<file path="config.mk">
export PLATFORM = ihp-sg13g2
export DESIGN_NAME = tt_dwell_counter
export DESIGN_NICKNAME = d
export VERILOG_FILES = /design/src/rtl/tt_sweep_pkg.sv /design/src/rtl/tt_dwell_counter.sv
export SDC_FILE = /design/constraint.sdc
export NUM_CORES = 1
export LEC_CHECK = 0
export BUFFER_PORTS_ARGS = -buffer_cell sg13g2_buf_2
export CORE_MARGIN = 22
export CORE_UTILIZATION = 45
export DETAILED_ROUTE_END_ITERATION = 8
export GPL_ROUTABILITY_DRIVEN = 0
export GPL_TIMING_DRIVEN = 0
export PLACE_DENSITY = 0.73
export SYNTH_ARGS = -nofsm -noshare
export SYNTH_HDL_FRONTEND = slang
export SYNTH_SLANG_ARGS = --single-unit
export TNS_END_PERCENT = 1
</file>
<file path="constraint.sdc">
create_clock -name clk -period 1.25 [get_ports clk]
set_clock_uncertainty 0.15 [all_clocks]
set_input_delay 0.125 -clock clk [delete_from_list [all_inputs] [get_ports clk]]
set_output_delay 0.125 -clock clk [all_outputs]
set_load 0.02 [all_outputs]
</file>
<file path="src/rtl/tt_sweep_pkg.sv">
// Shared types and helpers for the truth-table sweep checker.
// Pure declarations; no latency or flow control.
// No backpressure: constant functions and state encoding only.
package tt_sweep_pkg;

    localparam logic [1:0] ST_IDLE  = 2'd0;
    localparam logic [1:0] ST_DRIVE = 2'd1;
    localparam logic [1:0] ST_DONE  = 2'd2;

    typedef enum logic [1:0] {
        IDLE  = ST_IDLE,
        DRIVE = ST_DRIVE,
        DONE  = ST_DONE
    } state_t;

    // Ceiling log2, evaluated at elaboration for counter widths.
    function automatic int clog2(input int value);
        int w;
        w = 0;
        for (int i = 0; i < 32; i++) begin
            if ((1 << i) < value) begin
                w = i + 1;
            end
        end
        return w;
    endfunction

    function automatic logic [7:0] bin2gray(input logic [7:0] bin);
        return bin ^ (bin >> 1);
    endfunction

endpackage

</file>
<file path="src/rtl/tt_dwell_counter.sv">
// Dwell timer: counts 0..DWELL-1 while enabled, tc marks the final count.
// Latency: tc is combinational from the registered count (same cycle).
// No backpressure: clr has priority over en; wraps to 0 after the final count.
module tt_dwell_counter
    import tt_sweep_pkg::*;
#(
    parameter int DWELL = 20
) (
    input  logic clk,
    input  logic rst_n,
    input  logic clr,
    input  logic en,
    output logic tc
);

    localparam int            CW   = (DWELL > 1) ? clog2(DWELL) : 1;
    localparam logic [CW-1:0] LAST = CW'(DWELL - 1);

    logic [CW-1:0] cnt;

    always_ff @(posedge clk or negedge rst_n) begin
        if (!rst_n) begin
            cnt <= '0;
        end else if (clr) begin
            cnt <= '0;
        end else if (en) begin
            cnt <= (cnt == LAST) ? '0 : cnt + 1'b1;
        end
    end

    assign tc = en && (cnt == LAST);

endmodule

</file>
After elaboration in Yosys (flattened, before gate mapping)
Cells that the tools add are included.
{ "totals": {"reg_bits": 32, "output_inout_bits": 1, "word_cells": 8} }
{ "op_classes": {"add_sub_neg": 1, "n_eq_ne": 1, "n_mux": 3, "n_reduce_logical": 2} }
{ "ops": {"columns": ["cell", "n"], "rows": [
  ["$mux 32", 3],
  ["$add 32x1->32 const B", 1],
  ["$eq 32x5->1 const B", 1],
  ["$reduce_bool 2->1", 1],
  ["$logic_and 1x1->1", 1]
]} }

Logic depth before layout (Yosys ltp)
Gate-level depths: netlist (run 1).
{ "depth": {"depth_word": 4, "depth_mapped": 7, "depth_no_buf": 4} }

Worst setup path after synthesis (run 1)
No wires, ideal clock.
{ "synth_timing": {"path_type": "reg-to-reg", "from": "register cnt[2]", "to": "register cnt[31]", "setup_time_ps": 122, "arrival_time_ps": 1052, "required_ps": 978, "path_slack_ps": -74, "path_stages_with_launch": 6, "period_less_slack_ps": 1324, "path_cell_list": "dfrbpq_1 > nand4_1 > or4_1 > buf_4 > nor4_2 > mux2_1"} }
{ "synth_between": {"elab_chain_cells": 4, "word_cells_on_any_way": 5, "classes_between": "add/sub: 1; eq/ne: 1; mux: 3"} }
{ "synth_lines": {"columns": ["element", "line", "source"], "rows": [
  ["start: declaration", "tt_dwell_counter.sv:19", "logic [CW-1:0] cnt;"],
  ["start signal: assignment", "tt_dwell_counter.sv:27", "cnt <= (cnt == LAST) ? '0 : cnt + 1'b1;"],
  ["$add 32x1->32 or $eq 32x5->1 (tied branches)", "tt_dwell_counter.sv:27", null],
  ["$mux 32 (*)", "tt_dwell_counter.sv:27", null],
  ["$mux 32 (*)", "tt_dwell_counter.sv:26", "end else if (en) begin"],
  ["$mux 32 (*)", "tt_dwell_counter.sv:24", "end else if (clr) begin"]
]} }
Every way passes the cells marked *; elsewhere a longest branch is shown, timed or not. The select of a mux whose other input is x is not followed.
A chain may end at the register's enable or synchronous reset.

Worst setup path after layout (run 1)
{ "layout_timing": {"from": "register cnt[0]", "to": "register cnt[15]"} }
Same word-level chain as after synthesis.

==> results of run 1 <==
[kinds of logic after synthesis]
logic type / after synthesis
flip-flops: 32
AO/OA/AOI/OAI: 14
multiplexers: 15
XOR/XNOR: 10
buffers and inverters: 21
AND/OR/NAND/NOR: 108
[layer usage]
metal	GRT usage, %	routed length (µm)
Metal3	7.790	2576
Metal5	0	0
Metal2	14.71	3517
Metal4	0.05419	377
[per-stage QoR]
step           TNS [ns]  std cells  total power, µW  hold WS (ns)
5_1_grt          -3.985        252             2117      0.005090
3_3_place_gp     -3.357        203             1457        0.1582
3_5_place_dp     -8.051        216             1467        0.1689
2_1_floorplan   -0.2636        200             1434       0.07201
6_report         -2.658        252             2049       0.01577
4_1_cts          -2.312        251             2057       0.01068
[layout make-up]
type	instances	area share, %
Multi-Input combinational cell	147	41.81
Inverter	11	1.460
Sequential cell	32	38.98
Buffer	10	3.628
Timing Repair Buffer	36	9.690
Clock buffer	16	4.425
[Yosys cell counts (6+ instances only)]
library cell,count
xnor2_1,6
dfrbpq_1,32
o21ai_1,7
nor4_1,12
inv_1,11
nor2_1,29
nand2_1,14
nand4_1,8
nor2b_1,11
nor3_2,7
a21oi_1,7
mux2_1,15
[timing repair]
| action | CTS | global route |
|---|---|---|
| endpoints found under the hold margin | 2 | 0 |
| pin swaps | 17 | 11 |
| hold buffers | 1 | 0 |
| setup buffers | 18 | 1 |
| setup endpoints to repair | 25 | 31 |
| resized for setup | 39 | 9 |
[power by group]
| group | total, µW | switching [µW] | internal [µW] |
|---|---|---|---|
| Combinational | 71.4 | 47.3 | 24.1 |
| Clock | 581 | 256 | 326 |
| Sequential | 1400 | 2.60 | 1390 |
[worst paths after layout]
| kind | startpoint | endpoint | slack (ns) | cells after the start |
|---|---|---|---|---|
| min in group asynchronous | rst_n | cnt[25] | 0.08 | 2 |
| min | clr | cnt[24] | 0.02 | 3 |
| max | cnt[0] | cnt[15] | -0.17 | 9 |
| max reg2reg | cnt[0] | cnt[15] | -0.17 | 9 |
| min reg2reg | cnt[27] | cnt[27] | 0.18 | 2 |
| max in group asynchronous | rst_n | cnt[1] | 0.26 | 4 |
[worst register-to-register path, stage delays in order (launching register included)]
cell and delay (ns):
dfrbpq_2 0.19, and3_1 0.13, buf_8 0.08, nand4_1 0.13, buf_4 0.12, buf_16 0.08, buf_16 0.07, buf_16 0.07
nor3_2 0.09, mux2_1 0.18
==> results_dict.tcl, run 1 <==
set metrics [dict create \
    status "complete, but fails checks" \
    violations "setup timing" \
    cp_data_arrival_time_ns 1.38 \
    design.die.area_mm2 0.01697 \
    cts_tree "done" \
    final_cell_mix "buf_1 (33), nor2_1 (29), dfrbpq_2 (17)" \
    clk_pin_slew_ns 0.04 \
    fmax_ghz 0.7029 \
    synth_flop_cell "dfrbpq_1" \
    synth_compound_area_share_pct 3.792 \
    pre_cts_ws_ns -0.4616 \
    regArea_mm2 0.001598 \
    ys_seq_area_share_pct 46.80 \
    synth_area_leaders "dfrbpq_1 (47%), mux2_1 (8.1%), nor2_1 (6.3%), nor4_1 (3.9%), nor3_2 (3.4%)" \
    grtUsageTotal_pct 5.420 \
    wl_per_cell_um 25.68 \
    critPathKind "register to register" \
    critical_path.cell_chain "and3_1, buf_8, nand4_1, buf_4, buf_16, buf_16, buf_16, nor3_2, mux2_1" \
    yosys_warnings 1 \
    multi_input_area_mm2 0.001715 \
    cts_buffers 9 \
    slew_headroom_pct 88.62 \
    pin_count 5 \
    hold_path.class "primary input to register" \
    crit_path_max_fanout 7 \
    fin_nets 251 \
    fillerInstances 396 \
    min_period_ns 1.423 \
    worst_path_largest_cell_delay_ns 0.19 \
    clk_latency_ns 0.22 \
    cts_sinks 32 \
    synthCells 200 \
    synth_top_area_cell "dfrbpq_1" \
    irDropWorstVdd_v 0.003390 \
    cts_root_buf "buf_4" \
    grt_pass1_wl_um 10330 \
    largestRegisters "cnt x32" \
    initial_core_util_pct 46.88 \
    worst_slew_pin_slew_ns 0.2852 \
    vias 1657 \
    worst-path-buf-inv 5 \
    syn_area_mm2 0.003349 \
    ant_nets 0 \
    antenna_found_initial 0 \
    cp.required_ns 1.21 \
    mostFrequentLayoutCell "buf_1" \
    largest-register "cnt" \
    final.setup.worst_slack_ns -0.1726 \
    drv_slew 0 \
    ys_ff_latch 32 \
    synth.area.mux_share_pct 8.126 \
    postLayoutCoreUtil_pct 57.39 \
    final_area_mm2 0.004101 \
    n_antenna_cell 0 \
    placed_cell_area_mm2 0.003484 \
    synth_top_area_share_pct 46.80 \
    end_kind "register" \
    area_delta_synth_final_pct 22.43 \
    synthXorXnorAreaFrac_pct 4.334 \
    dp_hpwl_um 4186 \
    largest_reg_flops 32 \
    startpoint_type "register" \
    cpMaxStageDelayCell "dfrbpq_2" \
    core_mm2 0.007145 \
    post-route-period-util_pct 113.8 \
    cp_common_cell "buf_16" \
    layout-drive-gt1-share_pct 25.40 \
    viasPerCell 6.575 \
    crit_family "buffers and inverters" \
    synth-simple-area-share_pct 32.07 \
    rsz0062_at_grt "true" \
    drc 0 \
    syn-mean-instance-area_um2 16.75 \
    die_h_um 130.3 \
    cts.path.max_buffers 2 \
    drv_cap 0 \
    grt_pass1_vias 1647 \
    io_buffers 3 \
    fanout_violations 0 \
    finalHoldViolCount 0 \
    placementRows 22 \
    synth_comb_area_leader "simple AND/OR/NAND/NOR gates" \
    dr.pass1.iters 4 \
    grt_max_degree 9 \
    die_w_um 130.3 \
    syn-num-nets 204 \
    powerDensity_mw_per_mm2 499.7 \
    ys_types 25 \
    taps 0 \
    timing.final.setup_violations 24 \
    htreeDepth 3 \
    wirelength_um 6471 \
    grt-ovfl-total 0 \
    dr.first_iter.drc_count 85 \
    power.leakage_uw 0.2100 \
]
(Power assumes the default switching activity.)
==> run 2: changes to the inputs <==
Settings changed: PLACE_DENSITY 0.73 to default, PLACE_DENSITY_LB_ADDON from default to 0.05.
==> run 2 against run 1 <==
  * First-iteration DRC count increased by 7.1%
  * Critical path depth down 4
  * Non-clock buffer count shrank 1
  * Via count is 2.7% lower
  * Register-to-register slack is essentially flat
  * Setup slack improved by 0.0065 ns
  * Clock power rose by 2%
  * Count of clock-buffer cells in the layout unchanged
  * Combinational power is 4.1% higher
  * Maximum frequency rose by 0.46%
  * Utilization is the same
  * The flow still finishes with violations (setup timing)
  * Cell count is 0.40% lower
==> results_dict.tcl, run 2 (synthesized netlist as in run 1, its figures left out) <==
set metrics [dict create \
    grt_pass1_vias 1707 \
    ant_nets 0 \
    status "complete, but fails checks" \
    seq_power_share_pct 67.6 \
    wl_per_cell_um 25.31 \
    drc 0 \
    p_sw_share_pct 15.28 \
    rsz0062_at_grt "true" \
    area_delta_synth_final_pct 22.43 \
    power_frac_clock_pct 28.8 \
    power.total_uw 2062 \
    cp_data_arrival_time_ns 1.38 \
    initial_core_util_pct 46.88 \
    critPathKind "register to register" \
    placementRows 22 \
    dr_wl_metal4_um 189 \
    mostFrequentLayoutCell "buf_1" \
    clk_latency_ns 0.22 \
    viasPerCell 6.422 \
    clk_pin_slew_ns 0.04 \
    cts_buffers 9 \
    irDropWorstVdd_v 0.003820 \
    dr.pass1.iters 4 \
    placed_cell_area_mm2 0.003484 \
    fmax_ghz 0.7062 \
    timing.rr.end "cnt[30]" \
    slew_headroom_pct 88.90 \
    dp.cells 216 \
    end_kind "register" \
    largest_reg_flops 32 \
    taps 0 \
    cts_root_buf "buf_4" \
    wirelength_um 6354 \
    drv_slew 0 \
    powerDensity_mw_per_mm2 502.9 \
    layout-drive-gt1-share_pct 22.31 \
    pin_count 5 \
    cp.required_ns 1.21 \
    drv_cap 0 \
    design.die.area_mm2 0.01697 \
    timing.final.setup_violations 24 \
    grt-ovfl-total 0 \
    antenna_found_initial 0 \
    cts_tree "done" \
    core_mm2 0.007145 \
    p_sw_uw 315.2 \
    final_cells 251 \
    vias 1612 \
    fin_hold_ws_ns 0.06342 \
    combPwrFrac_pct 3.6 \
    die_w_um 130.3 \
    grtUsageTotal_pct 5.438 \
    final.setup.worst_slack_ns -0.1661 \
    detailroute.wirelength.metal3_um 2817 \
    final_cell_mix "buf_1 (32), nor2_1 (29), dfrbpq_1 (19)" \
    violations "setup timing" \
    cts.path.max_buffers 2 \
    r2r_cells 5 \
    r2r-start "cnt[2]" \
    r2r_slack_ns -0.17 \
    min_period_ns 1.416 \
    worst_slew_pin_slew_ns 0.2783 \
    grt_pass1_wl_um 10350 \
    largest-register "cnt" \
    hold_path.class "primary input to asynchronous set/reset pin" \
    fanout_violations 0 \
    wl_metal2_um 3347 \
    grt_max_degree 9 \
    fin_nets 250 \
    io_buffers 3 \
    n_antenna_cell 0 \
    final_area_mm2 0.004101 \
    cts_sinks 32 \
    largestRegisters "cnt x32" \
    die_h_um 130.3 \
    htreeDepth 3 \
    finalHoldViolCount 0 \
    startpoint_type "register" \
    dr.first_iter.drc_count 91 \
    power.leakage_uw 0.2150 \
    postLayoutCoreUtil_pct 57.39 \
    post-route-period-util_pct 113.3 \
    intPower_uw 1747 \
    dp_hpwl_um 4300 \
    crit_path_max_fanout 6 \
]
==> run 2: changes by cell type in the layout (fill, tap and decap cells not counted) <==
cell	before	now
dfrbpq_1	15	19
dfrbpq_2	17	13
dlygate4sd3_1	1	5
buf_2	10	7
buf_1	33	32
buf_8	3	2
==> run 2: through the flow <==
| step | worst slack [ns] | setup TNS, ns |
|---|---|---|
| 5_1_grt | -0.2332 | -3.744 |
| 3_3_place_gp | -0.2322 | -3.225 |
| 2_1_floorplan | -0.04446 | -0.2636 |
| 3_5_place_dp | -0.4574 | -8.002 |
| 6_report | -0.1661 | -2.362 |
| 4_1_cts | -0.1516 | -2.421 |
==> run 2: worst max path at each step <==
| stage | startpoint | end | slack [ns] | depth (start not counted) |
|---|---|---|---|---|
| after global placement | cnt[10] | cnt[30] | -0.23 | 5 |
| after CTS | cnt[27] | tc | -0.15 | 4 |
| after global routing | cnt[0] | cnt[15] | -0.23 | 9 |
| after floorplan | cnt[10] | cnt[30] | -0.04 | 5 |
| final | cnt[2] | cnt[30] | -0.17 | 5 |
| after detailed placement | cnt[0] | cnt[16] | -0.46 | 9 |
==> run 2: final cells by class <==
type | count | area [µm²]
timing repair buffer | 35 | 404.6
fill | 381 | 3045
buffer | 10 | 148.8
sequential | 32 | 1591
clock buffer | 16 | 181.4
multi-input combinational | 147 | 1715
inverter | 11 | 59.88
==> run 2: critical path, stage by stage, from the launching register on <==
cell and delay (ns):
dfrbpq_2 0.22, nand4_1 0.23, or4_1 0.26, buf_4 0.10
nor4_2 0.14, mux2_1 0.18
==> run 2: layer usage <==
metal,track usage [%],vias to the layer above,part of all wire (%)
Metal5,0,-,0
Metal4,0,0,3.0
Metal3,8.877,31,44
Metal2,13.41,755,53
Metal1,-,826,-
==> run 2: what timing repair did <==
action,in CTS,in global routing
pin swaps,20,10
hold endpoints to repair,2,1
setup endpoints to repair,25,31
resized for setup,31,8
gates cloned,0,0
setup buffers,14,0
hold buffers,3,2
==> run 2: power by group through the flow <==
stage | registers [µW] | logic [µW] | clock network, µW
global placement | 1410 | 46.7 | 0
global route | 1390 | 81.0 | 663
CTS | 1390 | 69.9 | 599
floorplan | 1410 | 23.5 | 0
finish | 1400 | 74.3 | 593
detailed placement | 1410 | 57.0 | 0
==> run 3: changes to the inputs <==
Settings changed: ABC_AREA from default to 1.
==> run 3 against run 2 <==
  * The flow still finishes with violations (setup timing)
  * Utilization is 1.2 points lower
  * Count of clock-buffer cells in the layout down 7
  * Flip-flop and latch count unchanged
  * Maximum frequency shrank 16%
  * Global-route usage down 0.40 points
  * Hold slack worse by 0.048 ns
  * Critical path depth grew 11
  * First-iteration DRC count is 1.1% lower
  * Combinational power shrank 19%
  * Synthesized area shrank 11%
  * Via count fell by 3.5%
  * Largest cell class is now sequential cells
==> results_dict.tcl, run 3 <==
set metrics [dict create \
    status "complete, but fails checks" \
    violations "setup timing" \
    irDropWorstVdd_v 0.004681 \
    viasPerCell 5.962 \
    clk_latency_ns 0.22 \
    cts_root_buf "buf_4" \
    ant_nets 0 \
    r2r-start "cnt[2]" \
    regArea_mm2 0.001584 \
    dp_hpwl_um 3761 \
    cts_sinks 32 \
    final_cells 261 \
    startpoint_type "register" \
    dr.pass1.iters 4 \
    final.setup.worst_slack_ns -0.4439 \
    synth_common_cells "inv_1 (33), dfrbpq_1 (32), nor2_1 (28), nor3_1 (24), nand2_1 (22)" \
    grt_pass1_wl_um 8812 \
    holdCritStartpoint "en" \
    rsz0062_at_grt "true" \
    design.die.area_mm2 0.01574 \
    fanout_violations 0 \
    p_sw_uw 271.1 \
    powerDensity_mw_per_mm2 537.2 \
    r2r_cells 16 \
    largest_reg_flops 32 \
    end_kind "register" \
    synth_area_leaders "dfrbpq_1 (53%), nor3_1 (7.3%), nor2_1 (6.8%), inv_1 (6.0%), nand2_1 (5.3%)" \
    multi_input_area_mm2 0.001266 \
    core_mm2 0.006439 \
    largestRegisters "cnt x32" \
    yosys_warnings 1 \
    drv_cap 0 \
    fin_nets 267 \
    power_frac_clock_pct 25.2 \
    dr.first_iter.drc_count 90 \
    cts.path.max_buffers 2 \
    ys_seq_area_share_pct 52.52 \
    wirelength_um 5419 \
    synth_top_area_cell "dfrbpq_1" \
    mostFrequentLayoutCell "buf_1" \
    power.leakage_uw 0.1907 \
    antenna_found_initial 0 \
    slew_headroom_pct 90.08 \
    worst_slew_pin_slew_ns 0.2489 \
    cp.required_ns 1.20 \
    seq_power_share_pct 71.7 \
    cts_tree "done" \
    intPower_uw 1672 \
    worst_path_largest_cell_delay_ns 0.20 \
    ys_ff_latch 32 \
    htreeDepth 3 \
    grt_max_degree 9 \
    synth_flop_cell "dfrbpq_1" \
    drc 0 \
    combPwrFrac_pct 3.1 \
    die_h_um 125.4 \
    cpMaxStageDelayCell "dfrbpq_2" \
    p_sw_share_pct 13.95 \
    cts_buffers 9 \
    post-route-period-util_pct 135.5 \
    crit_path_start "cnt[2]" \
    ys_types 20 \
    syn-mean-instance-area_um2 14.56 \
    final_cell_mix "buf_1 (36), inv_1 (31), nor2_1 (24)" \
    yosysMostFrequentCell "inv_1" \
    fmax_ghz 0.5903 \
    placementRows 21 \
    layout-drive-gt1-share_pct 24.52 \
    critical_path.cell_chain "nand3_1, buf_1, nor3_2, inv_2, nor2_2, inv_2, nor2_2, inv_2, nor2_2, nand2_2, nor2_2, inv_2, nor2_2, and2_1, nor2_1, nor2_2" \
    finalHoldViolCount 0 \
    grtUsageTotal_pct 5.039 \
    hold_path.class "primary input to register" \
    wl_per_cell_um 20.76 \
    min_period_ns 1.694 \
    pin_count 5 \
    n_antenna_cell 0 \
    clk_pin_slew_ns 0.04 \
    hold_depth 3 \
    cp_data_arrival_time_ns 1.64 \
    cp_common_cell "nor2_2" \
    syn-num-nets 209 \
    drv_slew 0 \
    initial_core_util_pct 46.35 \
    crit_path_max_fanout 4 \
    synth_top_area_share_pct 52.52 \
    taps 0 \
    largest-register "cnt" \
    critPathKind "register to register" \
    die_w_um 125.4 \
    io_buffers 4 \
    area_delta_synth_final_pct 21.22 \
    fillerInstances 356 \
    grt-ovfl-total 0 \
    grt_pass1_vias 1522 \
    dp.cells 217 \
    timing.final.setup_violations 29 \
    syn_area_mm2 0.002985 \
    synthCells 205 \
    setup_tns_ns -9.078 \
    vias 1556 \
]
-- run 3: cell types whose count changed in the layout (fill, tap and decap cells not counted), sizes merged, moves of 4 or more --
cell   previous run  this run
nor2             29        34
xnor2             6         0
nor2b            11         4
nor3             11        27
mux2             15         0
nand2            14        23
xor2              4         0
inv              11        38
nor4             14         6
or3               4         0
-- run 3: layer usage --
| layer | global-route usage, % | up-vias | share of wire (%) | wire [µm] |
|---|---|---|---|---|
| Metal3 | 7.816 | 36 | 44 | 2410 |
| Metal1 | - | 807 | - | - |
| Metal2 | 12.97 | 713 | 51 | 2759 |
| Metal4 | 0 | 0 | 4.6 | 248 |
| Metal5 | 0 | - | 0 | 0 |
-- run 3: repair_timing --
action | in CTS | in global routing
gates resized for setup | 22 | 14
pin swaps | 11 | 14
hold buffers | 2 | 0
setup buffers | 27 | 7
endpoints found under the setup margin | 26 | 30
hold endpoints to repair | 4 | 0
-- run 3: final timing paths --
kind,end,slack (ns)
max in group asynchronous,cnt[13],0.56
worst min register to register,cnt[28],0.14
worst max-delay path,cnt[15],-0.44
worst max register to register,cnt[15],-0.44
min in group asynchronous,cnt[4],0.07
worst min-delay path,cnt[21],0.02
-- run 3: logic make-up (layout without fill, tap and decap cells) --
logic type | count (synthesis) | after routing | share of synthesized area, %
compound gates | 16 | 16 | 5.228
simple gates | 116 | 116 | 34.29
buf+inv | 41 | 97 | 7.964
flops | 32 | 32 | 52.52
-- run 3: stage by stage --
step / total power, µW / cell area [µm²] / util (%) / worst slack, ns / hold slack, ns
6_report: 1943 / 3618 / 56.18 / -0.4439 / 0.01506
5_1_grt: 1995 / 3618 / 56.18 / -0.5530 / 0.01027
4_1_cts: 1952 / 3511 / 54.52 / -0.3670 / 0.009197
3_5_place_dp: 1458 / 3079 / 47.82 / -0.4228 / 0.1324
3_3_place_gp: 1451 / 3021 / 46.91 / -0.4235 / 0.1272
2_1_floorplan: 1426 / 2985 / - / -0.2212 / 0.06154
-- run 3: worst max-delay path, delay by kind of cell (launching register included) --
family,cells,cell delay [ns]
AND/OR/NAND/NOR,11,0.92
buffers and inverters,5,0.29
flip-flops,1,0.20
-- run 3: power by group through the flow --
stage / registers [µW] / clock network, µW / logic (µW)
after floorplan: 1410 / 0 / 18.7
after CTS: 1390 / 499 / 59.9
final: 1390 / 489 / 60.2
after global placement: 1410 / 0 / 43.8
after global routing: 1390 / 537 / 66.2
after detailed placement: 1410 / 0 / 50.7
-- run 3: final cells by class --
cell class | count | share of cell area [%]
flip-flops and latches | 32 | 43.78
multi-input cells | 132 | 35.01
repair buffers | 47 | 10.93
inverters | 38 | 6.068
clock buffers | 9 | 3.611
plain buffers | 3 | 0.6018
